`config.mk`:
```
export PLATFORM = ihp-sg13g2
export DESIGN_NAME = pc_unit
export DESIGN_NICKNAME = d
export VERILOG_FILES = /design/src/rtl/pc_pkg.sv /design/src/rtl/pc_unit_irq_arbiter.sv /design/src/rtl/pc_unit.sv
export SDC_FILE = /design/constraint.sdc
export NUM_CORES = 1
export LEC_CHECK = 0
export ABC_AREA = 1
export BUFFER_PORTS_ARGS = -buffer_cell sg13g2_buf_2
export CAP_MARGIN = 10
export CORE_MARGIN = 35
export CORE_UTILIZATION = 35
export CTS_CLUSTER_SIZE = 6
export DETAILED_ROUTE_END_ITERATION = 12
export GPL_TIMING_DRIVEN = 0
export PLACE_DENSITY = 0.54
export SLEW_MARGIN = 40
export SYNTH_ARGS = -nofsm -noshare
export SYNTH_HDL_FRONTEND = slang
export SYNTH_HIERARCHICAL = 1
export SYNTH_SLANG_ARGS = --single-unit
export TNS_END_PERCENT = 5
```
`constraint.sdc`:
```
create_clock -name clk -period 2.35 [get_ports clk]
set_input_delay 0.47 -clock clk [delete_from_list [all_inputs] [get_ports clk]]
set_output_delay 0.47 -clock clk [all_outputs]
set_load 0.005 [all_outputs]
```
`src/rtl/pc_pkg.sv`:
```
// pc_pkg: shared state encoding, jump modes and default parameters for the PC sequencer.
package pc_pkg;
    typedef enum logic [2:0] {
        ST_IDLE,
        ST_PUSH_LO,
        ST_PUSH_HI,
        ST_POP_HI,
        ST_POP_LO,
        ST_POP_CAP,
        ST_VECTOR
    } state_e;

    localparam logic [1:0] JM_REL   = 2'd0;
    localparam logic [1:0] JM_ABS11 = 2'd1;
    localparam logic [1:0] JM_LONG  = 2'd2;
    localparam logic [1:0] JM_IND   = 2'd3;

    localparam int DEF_PC_W       = 16;
    localparam int DEF_N_IRQ      = 5;
    localparam int DEF_VEC_BASE   = 3;
    localparam int DEF_VEC_STRIDE = 8;

    function automatic int idx_w(input int n);
        return (n > 1) ? $clog2(n) : 1;
    endfunction
endpackage

```
`src/rtl/pc_unit_irq_arbiter.sv`:
```
// irq_arbiter: two-level interrupt winner selection plus active-level tracking.
module irq_arbiter
    import pc_pkg::*;
#(
    parameter int N_IRQ = DEF_N_IRQ,
    parameter int IDX_W = idx_w(N_IRQ)
) (
    input  logic             clk,
    input  logic             rst,
    input  logic [N_IRQ-1:0] pending,
    input  logic [N_IRQ-1:0] irq_hi,
    input  logic             accept,
    input  logic             accept_hi,
    input  logic             reti_done,
    output logic             valid,
    output logic [IDX_W-1:0] idx,
    output logic             level
);
    logic             act_lo_q, act_lo_d, act_hi_q, act_hi_d;
    logic [N_IRQ-1:0] hi_req, lo_req, sel;
    logic             use_hi, use_lo;

    always_comb begin
        hi_req = pending & irq_hi;
        lo_req = pending & ~irq_hi;
        use_hi = (|hi_req) && !act_hi_q;
        use_lo = (|lo_req) && !act_lo_q && !act_hi_q;
        sel    = use_hi ? hi_req : lo_req;
        valid  = use_hi || use_lo;
        level  = use_hi;
        idx    = '0;
        for (int i = N_IRQ - 1; i >= 0; i--) idx = sel[i] ? IDX_W'(i) : idx;
        // reti releases the innermost (high) level first
        act_hi_d = (accept && accept_hi) ? 1'b1 : (reti_done && act_hi_q) ? 1'b0 : act_hi_q;
        act_lo_d = (accept && !accept_hi) ? 1'b1 : (reti_done && !act_hi_q) ? 1'b0 : act_lo_q;
    end

    always_ff @(posedge clk) begin
        if (rst) begin
            act_lo_q <= 1'b0;
            act_hi_q <= 1'b0;
        end else begin
            act_lo_q <= act_lo_d;
            act_hi_q <= act_hi_d;
        end
    end
endmodule

```
`src/rtl/pc_unit.sv`:
```
// pc_unit: program counter, jump/call/return sequencing and vectored interrupt entry.
module pc_unit
    import pc_pkg::*;
#(
    parameter int PC_W       = DEF_PC_W,
    parameter int N_IRQ      = DEF_N_IRQ,
    parameter int VEC_BASE   = DEF_VEC_BASE,
    parameter int VEC_STRIDE = DEF_VEC_STRIDE
) (
    input  logic             clk,
    input  logic             rst,
    input  logic             inc,
    input  logic             jmp,
    input  logic [1:0]       jmode,
    input  logic [7:0]       rel,
    input  logic [PC_W-1:0]  target,
    input  logic [7:0]       acc,
    input  logic [15:0]      dptr,
    input  logic             call,
    input  logic             ret,
    input  logic             reti,
    input  logic             instr_end,
    input  logic [N_IRQ-1:0] irq,
    input  logic [N_IRQ-1:0] irq_en,
    input  logic [N_IRQ-1:0] irq_hi,
    input  logic             ea,
    input  logic [7:0]       stk_rdata,
    output logic [7:0]       stk_wdata,
    output logic             stk_push,
    output logic             stk_pop,
    output logic [N_IRQ-1:0] irq_ack,
    output logic             busy,
    output logic [PC_W-1:0]  pc
);
    localparam int IDX_W = idx_w(N_IRQ);

    state_e            state_q, state_d;
    logic [PC_W-1:0]   pc_q, pc_d, tgt_q, tgt_d;
    logic [7:0]        hi_q, hi_d;
    logic              is_irq_q, is_irq_d, pop_reti_q, pop_reti_d, lvl_q, lvl_d;
    logic [IDX_W-1:0]  idx_q, idx_d, arb_idx;
    logic              arb_valid, arb_level, take;
    logic [PC_W-1:0]   jmp_pc, cmd_pc, vec_pc;

    irq_arbiter #(.N_IRQ(N_IRQ), .IDX_W(IDX_W)) u_arb (
        .clk       (clk),
        .rst       (rst),
        .pending   (irq & irq_en),
        .irq_hi    (irq_hi),
        .accept    (state_q == ST_VECTOR && is_irq_q),
        .accept_hi (lvl_q),
        .reti_done (state_q == ST_POP_CAP && pop_reti_q),
        .valid     (arb_valid),
        .idx       (arb_idx),
        .level     (arb_level)
    );

    always_comb begin
        jmp_pc = (jmode == JM_REL)   ? pc_q + {{(PC_W-8){rel[7]}}, rel} :
                 (jmode == JM_ABS11) ? {pc_q[PC_W-1:11], target[10:0]} :
                 (jmode == JM_LONG)  ? target :
                                       PC_W'(dptr + {8'h0, acc});
        cmd_pc = jmp ? jmp_pc : inc ? pc_q + PC_W'(1) : pc_q;
        vec_pc = PC_W'(VEC_BASE + int'(idx_q) * VEC_STRIDE);
        take   = instr_end && ea && arb_valid;
        state_d    = state_q;
        pc_d       = pc_q;
        tgt_d      = tgt_q;
        hi_d       = hi_q;
        is_irq_d   = is_irq_q;
        pop_reti_d = pop_reti_q;
        idx_d      = idx_q;
        lvl_d      = lvl_q;
        case (state_q)
            ST_IDLE: begin
                if (call) begin
                    tgt_d    = target;
                    is_irq_d = 1'b0;
                    state_d  = ST_PUSH_LO;
                end else if (ret || reti) begin
                    pop_reti_d = reti;
                    state_d    = ST_POP_HI;
                end else begin
                    // PC command lands first so the push saves the updated PC
                    pc_d = cmd_pc;
                    if (take) begin
                        is_irq_d = 1'b1;
                        idx_d    = arb_idx;
                        lvl_d    = arb_level;
                        state_d  = ST_PUSH_LO;
                    end
                end
            end
            ST_PUSH_LO: state_d = ST_PUSH_HI;
            ST_PUSH_HI: state_d = ST_VECTOR;
            ST_VECTOR: begin
                pc_d    = is_irq_q ? vec_pc : tgt_q;
                state_d = ST_IDLE;
            end
            ST_POP_HI: state_d = ST_POP_LO;
            ST_POP_LO: begin
                hi_d    = stk_rdata;
                state_d = ST_POP_CAP;
            end
            ST_POP_CAP: begin
                pc_d    = PC_W'({hi_q, stk_rdata});
                state_d = ST_IDLE;
            end
            default: state_d = ST_IDLE;
        endcase
    end

    always_ff @(posedge clk) begin
        if (rst) begin
            state_q    <= ST_IDLE;
            pc_q       <= '0;
            tgt_q      <= '0;
            hi_q       <= '0;
            is_irq_q   <= 1'b0;
            pop_reti_q <= 1'b0;
            idx_q      <= '0;
            lvl_q      <= 1'b0;
        end else begin
            state_q    <= state_d;
            pc_q       <= pc_d;
            tgt_q      <= tgt_d;
            hi_q       <= hi_d;
            is_irq_q   <= is_irq_d;
            pop_reti_q <= pop_reti_d;
            idx_q      <= idx_d;
            lvl_q      <= lvl_d;
        end
    end

    assign pc        = pc_q;
    assign busy      = state_q != ST_IDLE;
    assign stk_push  = state_q == ST_PUSH_LO || state_q == ST_PUSH_HI;
    assign stk_pop   = state_q == ST_POP_HI || state_q == ST_POP_LO;
    assign stk_wdata = (state_q == ST_PUSH_LO) ? pc_q[7:0] : (state_q == ST_PUSH_HI) ? 8'(pc_q >> 8) : 8'h0;
    assign irq_ack   = (state_q == ST_VECTOR && is_irq_q) ? N_IRQ'(1) << idx_q : '0;
endmodule
```
## Word level (Yosys, flattened, before mapping)

Cells that the tools add are included.

- Word-level logic and storage cells: 98
- Flip-flop bits (word level): 51
- Output and inout bits: 32

- Muxes and demuxes: 29
- Shift-type cells: 1
- Eq/ne operators: 14
- Bitwise logic cells: 6
- Reductions and logical operators: 33
- Add/subtract/negate cells: 4

Operators by type and width:

| operator | count |
|---|---|
| 16-bit two-way mux | 8 |
| 16-bit case mux with 3 select lines | 1 |
| 3-bit two-way mux | 8 |
| 16-bit by 1-bit adder with 16-bit output, second input constant | 1 |
| 16-bit adder | 1 |
| 16-bit by 8-bit adder with 16-bit output | 1 |
| 8-bit two-way mux | 2 |
| 5-bit AND | 3 |
| 3-bit case mux with 5 select lines | 1 |
| 1-bit logical AND | 11 |
| 5-bit two-way mux | 2 |
| 5-bit OR reduction | 2 |
| 3-bit equality test, second input constant | 3 |
| 4-bit inequality test, second input constant | 2 |
| 4-bit AND reduction | 2 |
| 2-bit by 6-bit adder with 7-bit output, first input constant | 1 |
| 1-bit two-way mux | 7 |
| 3-bit by 2-bit equality test with 1-bit output, second input constant | 2 |
| 2-bit inequality test, second input constant | 3 |
| 3-bit AND reduction | 2 |
| 2-bit nonzero test | 3 |
| 3-bit nonzero test | 2 |
| 5-bit inverter | 1 |
| 5-bit AND reduction | 1 |
| other kinds (11) | 17 |

## Longest topological paths before layout

Gate-level depths: netlist (run 1).

- Depth in word-level cells: 11
- Gate-level depth with buffers: 24
- Gate-level depth less buffers: 23

## Hierarchy

The synthesis (run 1) kept the hierarchy.

By module, submodules not included:

| module | area each (µm²) | sequential area each (µm²) | cells an instance | times used |
|---|---|---|---|---|
| pc_unit | 7340.9 | 2400.5 | 616 | 1 |
| irq_arbiter | 571.5 | 98.0 | 55 | 1 |

## Worst setup path before layout (run 1)

Ideal clock, no wire load.

- Path type: input to register
- From: input dptr[0]
- To: register pc_q[15] (netlist: pc[15])
- Required time: 2.228 ns
- Data arrival time: 1.851 ns
- Slack: 0.377 ns
- Buffers on the path: 0
- Stages: 18
- Cell sequence: nand2_2 o21ai_1 nand2_2 nand3_1 nand3_1 nand2_2 nand3_1 nand2_2 nand4_1 nor3_2 nand3_1 nand2b_1 nand3_1 nand2_1 a21oi_2 nand2_2 nand2_2 a21oi_2

- Longest elaborated chain between the ends: 8

Ends and longest elaborated chain:

| what | line | source |
|---|---|---|
| start, declared | pc_unit.sv:18 | `input logic [15:0] dptr,` |
| 16-bit by 8-bit adder with 16-bit output | pc_unit.sv:62 | `PC_W'(dptr + {8'h0, acc});` |
| 16-bit two-way mux | pc_unit.sv:61 | `(jmode == JM_LONG) ? target :` |
| 16-bit two-way mux | pc_unit.sv:60 | `(jmode == JM_ABS11) ? {pc_q[PC_W-1:11], target[10:0]} :` |
| 16-bit two-way mux | pc_unit.sv:59 | `jmp_pc = (jmode == JM_REL) ? pc_q + {{(PC_W-8){rel[7]}}, rel} :` |
| 16-bit two-way mux | pc_unit.sv:63 | `cmd_pc = jmp ? jmp_pc : inc ? pc_q + PC_W'(1) : pc_q;` |
| 16-bit two-way mux | pc_unit.sv:80 | `end else if (ret \|\| reti) begin` |
| 16-bit two-way mux | pc_unit.sv:76 | `if (call) begin` |
| 16-bit case mux with 3 select lines | pc_unit.sv:74 | `case (state_q)` |
| end signal, assigned | pc_unit.sv:125 | `pc_q <= pc_d;` |
| end, declared | pc_unit.sv:38 | `logic [PC_W-1:0] pc_q, pc_d, tgt_q, tgt_d;` |

No other way between the ends. The select of a mux whose other input is x is not followed.
A chain may end at the register's enable or synchronous reset.

## Final worst setup path (run 1)

Same ends and word-level chain as after synthesis.

==> results.md, run 1 <==
- Outcome: finished clean
- Mean Syn Cell Area: 11.8 um2
- Peak VDD IR: 3900 uV
- P&R area growth vs syn: 22.6%
- Worst slack, placed: -0.158 ns
- Netlist cell types: 33
- Family with the most delay on the worst path: simple AND/OR/NAND/NOR gates
- Starting Density: 35.7%
- Core ar.: 22,100 um2
- Die area: 48,600 um2
- H-Tree Level Count: 3
- CTS Buf Count: 9
- Crit Path Category: input pin to register
- Final hold vios: 0
- Drt drc: 0
- Core Rows: 39
- Flop-to-flop setup slack: 0.26 ns
- Worst-Margin Slew: 0.411 ns
- PwrDens: 288 nW/um2
- Max-fanout violation count: 0
- First-pass GRT wire length: 36,700 um
- Leakage: 802 nW
- Worst path depth: 20
- Post-layout min period: 2.18 ns
- Clk sinks: 51
- Post-layout util: 43.8%
- MaxCap Viol Count: 0
- Reg clk slew, reported paths: 0.03 ns
- Placed insts: 853
- Final setup fails: 0
- Final non-filler cell total: 868
- Hold WS: 0.289 ns
- Clock buffer depth: 2
- Layout cell share with drive strength beyond 1: 20.9%
- Critical path origin: dptr[0]
- CP endpoint: pc[15]$_SDFFE_PP0P_
- Die H: 220 um
- Gate count after technology mapping: 671
- Worst-skew pair later-pin latency: 0.18 ns
- Clock root cell: buf_8
- Hpwl dp: 21,600 um
- TritonCTS clock tree: done
- Worst Skew: 0.00322 ns
- CP endpoint kind: register
- Global placer's final weighted congestion: 0.536
- Worst Path Required: 2.41 ns
- Fmax achieved: 458 MHz
- Post-Synthesis Cell Area: 7910 um2
- Grt total ovfl: 0
- Vias: 4,941
- Ports: 114
- Critical Path, Cell by Cell: buf_2, nand2_2, o21ai_1, nand2_2, nand3_1, nand3_1, nand2_2, nand3_1, nand2_2, nand4_1, buf_4, nor3_2, nand3_1, nand2b_1, nand3_1, nand2_1, a21oi_2, nand2_2, nand2_2, a21oi_2
- Pre-antenna DRT Iters: 4
- Worst reg2reg path depth: 23
- Port Buffers: 111
- Antenna violations before repair: 0
- Bufs and invs on worst path: 2
- Final ANT Viol Nets: 0
- RR Endpoint: pc[15]$_SDFFE_PP0P_
- Mean number of vias per cell: 5.69
- CP Launch Type: input pin
- Vias in the first global route: 5,159
- GRT Total Usage: 6.77%
- Largest net degree at the start of global routing: 9
- Slew headroom: 83.6%
- Tapcells: 0
- DRT iter0 DRCs: 213
- Routed WL: 24,900 um
- Worst path most repeated cell: nand2_2
- Post-route setup slack: 0.166 ns
- Seq/Total Area, Yosys: 31.6%
- RR Startpoint: pc[2]$_SDFFE_PP0P_
- Hold crit path type: register to register
- Max stage delay on crit path: 0.18 ns
- Final period utilization: 92.9%
- YS warnings: 4
- Diodes inserted: 0
- RSZ-0062 raised after global routing: true
- Layout net count: 947
- Cts hold-fix bufs: 0
- Worst-path maximum fanout: 5
- Die Width: 220 um
- Slew Viols, Final: 0
- Slowest-stage cell, CP: o21ai_1
- FF+latch count, synth: 51
- WL/cell: 28.7 um
- Worst Path Arrival: 2.24 ns
-- power breakdown --
part           switching [mW]  internal, mW
logic                   0.509         0.314
clock network           0.234         0.288
registers              0.0779          1.37
total                   0.821          1.97
-- flip-flops by register name (all words and copies together) (netlist names) --
signal and flops:
hi_q 8, idx_q 3, is_irq_q 1, lvl_q 1, pc 16, pop_reti_q 1, state_q 3, tgt_q 16
u_arb/act_hi_q 1, u_arb/act_lo_q 1
-- area by class of cell --
cell class	count	area [um2]
inverter	96	546
buffer	25	203
clock buffer	9	212
fill	1486	12500
tie	51	370
multi-input combinational	497	4660
timing repair buffer	134	1180
clock inverter	5	27.2
sequential	51	2500
-- cells in the final DEF, fill, tap and decap left out, types with 10 or more instances in the layout --
cell type / netlist / layout
buf_2: 3 / 114
nand2_1: 96 / 96
inv_1: 85 / 90
o21ai_1: 79 / 79
a21oi_1: 70 / 70
tiehi: 2 / 51
dfrbpq_1: 51 / 50
nor2_1: 48 / 48
nand3_1: 44 / 44
buf_1: 21 / 43
a221oi_1: 27 / 27
nand2_2: 21 / 21
nor2b_1: 18 / 18
nand2b_1: 18 / 18
nor3_1: 11 / 10
buf_8: 1 / 10
inv_2: 10 / 10
-- worst min-delay path: stages (launching register included) --
cell and delay (ns):
dfrbpq_1 0.18, inv_1 0.03, a21oi_1 0.05
-- per-layer routing --
metal	track usage (%)	share of wire (%)	wire (um)
Metal2	15.8	52	13000
Metal3	11.6	46	11500
Metal5	0	0	0
Metal4	0.0626	1.7	431
-- Yosys cell counts --
| cell type | instances | area, um2 |
|---|---|---|
| nor3_1 | 11 | 99.8 |
| buf_8 | 1 | 23.6 |
| nand2_1 | 96 | 697 |
| nand2b_2 | 4 | 58.1 |
| o21ai_1 | 79 | 717 |
| tiehi | 2 | 14.5 |
| and2_1 | 3 | 27.2 |
| and3_1 | 3 | 38.1 |
| or2_1 | 5 | 45.4 |
| a221oi_1 | 27 | 392 |
| a22oi_1 | 4 | 43.4 |
| xor2_1 | 6 | 87.1 |
| nor2b_2 | 1 | 12.7 |
| nand3_1 | 44 | 399 |
| buf_2 | 3 | 27.2 |
| xnor2_1 | 8 | 116 |
| nand4_1 | 4 | 43.5 |
| nor3_2 | 2 | 32.7 |
| a21oi_2 | 6 | 87.1 |
| inv_4 | 1 | 10.9 |
| a21oi_1 | 70 | 635 |
| nor2_2 | 9 | 98.0 |
| buf_1 | 21 | 152 |
| dfrbpq_1 | 51 | 2500 |
| nor4_1 | 5 | 54.4 |
| nor2_1 | 48 | 348 |
| nor2b_1 | 18 | 163 |
| inv_1 | 85 | 463 |
| nand2b_1 | 18 | 163 |
| nand3b_1 | 3 | 38.1 |
| nand2_2 | 21 | 229 |
| a21o_1 | 2 | 25.4 |
| inv_2 | 10 | 72.6 |
-- what timing repair did --
action                                  CTS  global route
endpoints found under the setup margin    0             6
setup buffers                             0             1
hold endpoints to repair                  0             0
gates resized for setup                   0             2
-- worst min path at each step --
| stage | from | to | slack [ns] | cells after the start |
|---|---|---|---|---|
| after CTS | tgt_q[11]$_SDFFE_PP0P_ | tgt_q[11]$_SDFFE_PP0P_ | 0.29 | 2 |
| after detailed placement | tgt_q[11]$_SDFFE_PP0P_ | tgt_q[11]$_SDFFE_PP0P_ | 0.28 | 2 |
| after global placement | tgt_q[8]$_SDFFE_PP0P_ | tgt_q[8]$_SDFFE_PP0P_ | 0.28 | 2 |
| after global routing | tgt_q[15]$_SDFFE_PP0P_ | tgt_q[15]$_SDFFE_PP0P_ | 0.30 | 2 |
| final | tgt_q[9]$_SDFFE_PP0P_ | tgt_q[9]$_SDFFE_PP0P_ | 0.29 | 2 |
| after floorplan | tgt_q[3]$_SDFFE_PP0P_ | tgt_q[3]$_SDFFE_PP0P_ | 0.27 | 2 |
-- cell families (layout without fill, tap and decap cells) --
logic type	after synthesis	count (layout)	share of synthesized area (%)
xor gates and xnor gates	14	14	2.57
and+or+nand+nor	295	295	32.2
AOI/OAI and AO/OA	188	188	24.0
other	2	51	0.183
DFF	51	51	31.6
buffers and inverters	121	269	9.47
-- through the flow --
step	cell area, um2	total power, mW	setup TNS (ns)
final	9700	2.79	0
after global routing	9700	2.95	-0.0322
after CTS	9670	2.80	0
after detailed placement	9430	2.28	-0.371
after global placement	9280	2.24	-0.257
after floorplan	8270	1.94	0
(Power assumes the default switching activity.)
==> inputs of run 2 (changes only) <==
Settings changed: CORE_UTILIZATION 35 to 40, PLACE_DENSITY 0.54 to 0.61.
==> run 2 against run 1 <==
Against the previous run:
- die area is 8.6% lower
- non-clock buffer count is 1 lower
- design area hardly changed
- first-iteration DRC count is 65% higher
- worst setup slack worse by 0.13 ns
- sequential power hardly changed
- flip-flop and latch count stayed put
- worst hold slack better by 0.0026 ns
- core utilization is 7.0 points higher
- global-route usage is 0.88 points higher
- clock skew is 0.0027 ns higher
- clock-buffer cell count stayed put
- critical endpoint unchanged
==> results.md, run 2 (same netlist as run 1, synthesis figures left out) <==
- Outcome: finished clean
- Vias in the first global route: 5,181
- Reg clk slew, reported paths: 0.03 ns
- Overall Power: 2.82 mW
- Worst-Margin Slew: 0.384 ns
- Final period utilization: 98.6%
- Starting Density: 41.5%
- MaxCap Viol Count: 0
- Worst Path Arrival: 2.37 ns
- Global placer's final weighted congestion: 0.571
- Clk sinks: 51
- Diodes inserted: 0
- Core Rows: 36
- Clock buffer depth: 2
- First-pass GRT wire length: 38,000 um
- Worst Skew: 0.00595 ns
- Post-layout min period: 2.32 ns
- Worst-skew pair later-pin latency: 0.18 ns
- Drt drc: 0
- Leakage: 614 nW
- RR Endpoint: pc[12]$_SDFFE_PP0P_
- Port Buffers: 111
- GRT Total Usage: 7.65%
- CTS Buf Count: 9
- CP Launch Type: input pin
- Most frequent cells in the layout: buf_2 (114), nand2_1 (95), inv_1 (90)
- Core ar.: 19,100 um2
- Final hold vios: 0
- PwrDens: 291 nW/um2
- Setup_tns: 0 ns
- # fillers: 1,235
- Worst reg2reg path depth: 11
- RSZ-0062 raised after global routing: true
- Worst-path maximum fanout: 5
- Flop-to-flop setup slack: 0.25 ns
- Routed WL: 26,000 um
- Worst slack, placed: -0.131 ns
- Fmax achieved: 432 MHz
- Clock root cell: buf_8
- Ports: 114
- Clock power share: 18.7%
- Die area: 44,400 um2
- Slowest-stage cell, CP: o21ai_1
- P&R area growth vs syn: 22.5%
- Die Width: 211 um
- GR peak layer: Metal2
- Sw Ratio: 30.0%
- Hold WS: 0.291 ns
- Largest net degree at the start of global routing: 9
- CTS resizes: 0
- Max-fanout violation count: 0
- Vias: 5,243
- Reg power frac: 51.4%
- Crit Path Category: input pin to register
- Metal2 usage: 18.6%
- Max stage delay on crit path: 0.24 ns
- Family with the most delay on the worst path: simple AND/OR/NAND/NOR gates
- Internal power: 1.97 mW
- GR Layer Usage Metal3: 12.4%
- Die H: 211 um
- Slew Viols, Final: 0
- Final ANT Viol Nets: 0
- Peak VDD IR: 3280 uV
- DRT iter0 DRCs: 352
- Worst Path Required: 2.40 ns
- WL/cell: 30.0 um
- Antenna violations before repair: 0
- WHS Path Cells: 2
- Pre-antenna DRT Iters: 4
- Layout cell share with drive strength beyond 1: 21.0%
- Slew headroom: 84.7%
- Post-layout util: 50.8%
- Commonest non-fill, non-tap cell in the layout: buf_2
- Layout net count: 946
- H-Tree Level Count: 3
- Combinational share of power: 29.9%
- Post-route setup slack: 0.0331 ns
- Bufs and invs on worst path: 1
- Metal4 track demand over resource: 0.251%
- Mean number of vias per cell: 6.05
- Critical Path, Cell by Cell: buf_2, nand2_2, o21ai_1, nand2_2, nand3_1, nand3_1, nand2_2, nand3_1, nand2_2, nand4_1, nor3_2, nand3_1, nand2b_1, nand3_1, nand2_1, a21oi_2, nand2_2, nand2_2, a21oi_2
- Hold crit path type: register to register
- Tapcells: 0
- Hpwl dp: 22,300 um
- Worst Hold Path EP: tgt_q[15]$_SDFFE_PP0P_
- Post-CTS Repair Setup Buffers: 0
- CP endpoint kind: register
- Hold path start: tgt_q[15]$_SDFFE_PP0P_
- Worst path most repeated cell: nand2_2
- Sw Pwr: 0.845 mW
- Final setup fails: 0
- Cts hold-fix bufs: 0
- TritonCTS clock tree: done
- RR Startpoint: state_q[1]$_SDFFE_PP0P_
- Grt total ovfl: 0
run 2: worst min-delay path, stage by stage (launching register included):
cell and delay, ns:
dfrbpq_1 0.18, inv_1 0.03, a21oi_1 0.05
run 2: worst max-delay path by stage:
stage	startpoint	end	slack [ns]	depth (start not counted)
floorplan	dptr[0]	pc[15]$_SDFFE_PP0P_	0.38	18
finish	dptr[0]	pc[15]$_SDFFE_PP0P_	0.03	19
detailed placement	dptr[0]	pc[15]$_SDFFE_PP0P_	-0.13	19
global placement	dptr[0]	pc[15]$_SDFFE_PP0P_	-0.05	19
global route	dptr[0]	pc[15]$_SDFFE_PP0P_	-0.16	19
CTS	dptr[0]	pc[15]$_SDFFE_PP0P_	0.05	19
run 2: area by class of cell:
class                   instances  area, um2  area share, %
repair buffers                133       1170           12.0
plain buffers                  25        203           2.10
clock inverters                 5       27.2          0.281
multi-input cells             497       4660           48.1
tie cells                      51        370           3.82
clock buffers                   9        212           2.19
inverters                      96        546           5.64
flip-flops and latches         51       2500           25.8
run 2: power by group through the flow:
stage,clock (mW),sequential [mW],combinational (mW)
final,0.527,1.45,0.842
after global routing,0.567,1.46,0.936
after CTS,0.535,1.45,0.832
after detailed placement,0,1.46,0.829
after global placement,0,1.45,0.782
after floorplan,0,1.43,0.509
run 2: metrics by stage:
stage | std cells | area [um2]
after global routing | 867 | 9690
after global placement | 831 | 9280
after detailed placement | 853 | 9430
after floorplan | 720 | 8270
after CTS | 867 | 9670
final | 867 | 9690
run 2: layer usage:
layer | wire length, um | up-vias | part of all wire (%)
Metal5 | 11 | - | 0.042
Metal4 | 1590 | 2 | 6.1
Metal3 | 11700 | 246 | 45
Metal2 | 12700 | 2370 | 49
Metal1 | - | 2625 | -
==> inputs of run 3 (changes only) <==
Settings changed: CORE_UTILIZATION 40 to 35, PLACE_DENSITY 0.61 to 0.54, SYNTH_HIERARCHICAL 1 to unset.
==> run 3 against run 2 <==
Against the previous run:
- synthesized cell count is 4.8% lower
- synthesized area is 1.3% lower
- combinational power is 2% lower
- worst hold slack better by 0.00082 ns
- cell count is 3.0% lower
- highest routed layer is now Metal4
==> results.md, run 3 <==
- Vias in the first global route: 4,946
- Seq/Total Area, Yosys: 32.0%
- Critical Path, Cell by Cell: buf_2, nand2_2, o21ai_1, nand2_2, nand2_2, nand2_2, nand2_2, nand3_1, nand2_2, nand2_2, nand2_2, nand4_1, nor3_2, nand3_1, nand2b_2, nand3_1, nand2_1, a21oi_2, nand2_2, nand2_2, a21oi_2
- Setup_tns: 0 ns
- Worst Path Required: 2.41 ns
- Worst Skew: 0.00836 ns
- Reg clk slew, reported paths: 0.03 ns
- Final setup fails: 0
- Grt total ovfl: 0
- Hold WS: 0.292 ns
- Clock buffer depth: 2
- TritonCTS clock tree: done
- Final hold vios: 0
- Routed WL: 24,700 um
- Tapcells: 0
- H-Tree Level Count: 3
- Antenna violations before repair: 0
- Die area: 48,100 um2
- Mean Syn Cell Area: 12.2 um2
- Most common cell in the netlist: inv_1
- Peak VDD IR: 4040 uV
- CP Launch Type: input pin
- Core ar.: 21,400 um2
- Clock root cell: buf_8
- RSZ-0062 raised after global routing: false
- WL/cell: 29.4 um
- Cts hold-fix bufs: 0
- Yosys top cell area share: 32.0%
- Worst Path Arrival: 2.23 ns
- CTS Buf Count: 9
- Hpwl dp: 21,100 um
- Diodes inserted: 0
- Slew headroom: 87.8%
- Ports: 114
- Starting Density: 36.4%
- Gate count after technology mapping: 639
- Worst-skew pair later-pin latency: 0.19 ns
- Largest net degree at the start of global routing: 9
- Final ANT Viol Nets: 0
- Clock power share: 19.0%
- Drt drc: 0
- GRT Total Usage: 6.69%
- Metal4 Routed Length: 897 um
- Commonest non-fill, non-tap cell in the layout: buf_2
- Sw Pwr: 0.829 mW
- Slew Viols, Final: 0
- Cell taking the most area after synthesis: dfrbpq_1
- Post-Synthesis Cell Area: 7810 um2
- Multi-input gate area: 4520 um2
- Leakage: 762 nW
- Layout cell share with drive strength beyond 1: 20.7%
- YS warnings: 1
- Metal3 WL post-DR: 11,700 um
- Netlist cell types: 33
- Slowest-stage cell, CP: nand4_1
- Worst-Margin Slew: 0.306 ns
- Outcome: finished clean
- DRT iter0 DRCs: 262
- Worst-path maximum fanout: 5
- Clk sinks: 51
- First-pass GRT wire length: 35,800 um
- Top layer in use: Metal4
- MaxCap Viol Count: 0
- Top FF cell, synth: dfrbpq_1
- Reg power frac: 51.5%
- Most frequent cells in the layout: buf_2 (114), inv_1 (94), o21ai_1 (84)
- Reg area: 2500 um2
- Internal power: 1.97 mW
- PwrDens: 291 nW/um2
- Port Buffers: 111
- Post-synth top cells: inv_1 (89), o21ai_1 (84), nand2_1 (79)
- Die H: 219 um
- Fin area: 9620 um2
- Die Width: 219 um
- Layout net count: 920
- Max-fanout violation count: 0
- Fmax achieved: 461 MHz
- FF+latch count, synth: 51
- Worst path most repeated cell: nand2_2
- Hold crit path type: register to register
- Mean number of vias per cell: 5.88
- Max stage delay on crit path: 0.25 ns
- Pre-antenna DRT Iters: 4
- Sw Ratio: 29.6%
- Crit Path Category: input pin to register
- # fillers: 1,441
- Core Rows: 38
- Global placer's final weighted congestion: 0.563
- DP Area: 9360 um2
- CP endpoint kind: register
- Combinational share of power: 29.5%
- Final period utilization: 92.4%
- P&R area growth vs syn: 23.2%
- Top cells by area, synth: dfrbpq_1 (32%), o21ai_1 (9.8%), a21oi_1 (8.5%)
- Vias: 4,942
- Post-layout min period: 2.17 ns
- Metal2 Routed Length: 12,100 um
[run 3: cell count changes after synthesis, moves of 4 or more]
cell and delta:
xor2_1 +6, nand2b_1 -9, o21ai_1 +5, buf_1 -4, or2_1 -5, and2_1 +5, inv_2 -6, buf_4 +6
nor2b_1 -10, nand3_1 -23, nand2_1 -17, inv_1 +4, xnor2_1 +11
[run 3: final cells by class]
type | count | share of cell area [%]
Tie cell | 51 | 3.85
Timing Repair Buffer | 138 | 12.5
Clock buffer | 9 | 2.21
Inverter | 93 | 5.34
Sequential cell | 51 | 26.0
Multi-Input combinational cell | 467 | 47.0
Clock inverter | 5 | 0.283
Buffer | 27 | 2.83
[run 3: power groups by stage]
stage / Combinational [mW] / Clock [mW] / Sequential, mW
global placement: 0.787 / 0 / 1.45
detailed placement: 0.824 / 0 / 1.46
global route: 0.927 / 0.574 / 1.46
floorplan: 0.509 / 0 / 1.43
finish: 0.828 / 0.532 / 1.44
CTS: 0.828 / 0.546 / 1.44
[run 3: worst paths after layout]
path                                              from  slack [ns]  cells after the start                      to
worst max register to register      pc[1]$_SDFFE_PP0P_        0.23                     21     pc[15]$_SDFFE_PP0P_
worst min-delay path            tgt_q[10]$_SDFFE_PP0P_        0.29                      2  tgt_q[10]$_SDFFE_PP0P_
worst max-delay path                           dptr[0]        0.18                     21     pc[15]$_SDFFE_PP0P_
worst min register to register  tgt_q[10]$_SDFFE_PP0P_        0.29                      2  tgt_q[10]$_SDFFE_PP0P_
[run 3: cells by family (layout without fill, tap and decap cells)]
kind of cell / Yosys count / after routing / share of synthesized area (%)
simple gates: 237 / 237 / 26.4
buf+inv: 120 / 272 / 10.1
xor+xnor: 31 / 31 / 5.76
flops: 51 / 51 / 32.0
compound gates: 199 / 199 / 25.6
other cells: 1 / 51 / 0.0929
[run 3: repair_timing]
| item | CTS | global route |
|---|---|---|
| hold endpoints to repair | 0 | 0 |
| setup endpoints to repair | 0 | 9 |
| setup buffers | 0 | 2 |
| gates resized for setup | 0 | 2 |
[run 3: through the flow]
step / power [mW] / worst slack, ns / util [%] / cells
floorplan: 1.94 / 0.386 / - / 689
global placement: 2.24 / 0.0388 / 42.8 / 800
detailed placement: 2.28 / 0.0172 / 43.7 / 825
CTS: 2.82 / 0.0827 / 44.8 / 839
global route: 2.96 / 0.0161 / 44.9 / 841
finish: 2.80 / 0.179 / 44.9 / 841
[run 3: worst max-delay path, delay by kind of cell]
| kind | cells | cell delay [ns] |
|---|---|---|
| compound gates | 3 | 0.29 |
| buf+inv | 1 | 0.06 |
| simple gates | 17 | 1.42 |
[run 3: per-layer routing]
metal / global-route usage (%) / vias up
Metal5: 0 / -
Metal4: 0.214 / 0
Metal3: 11.6 / 134
Metal2: 15.3 / 2259
Metal1: - / 2549
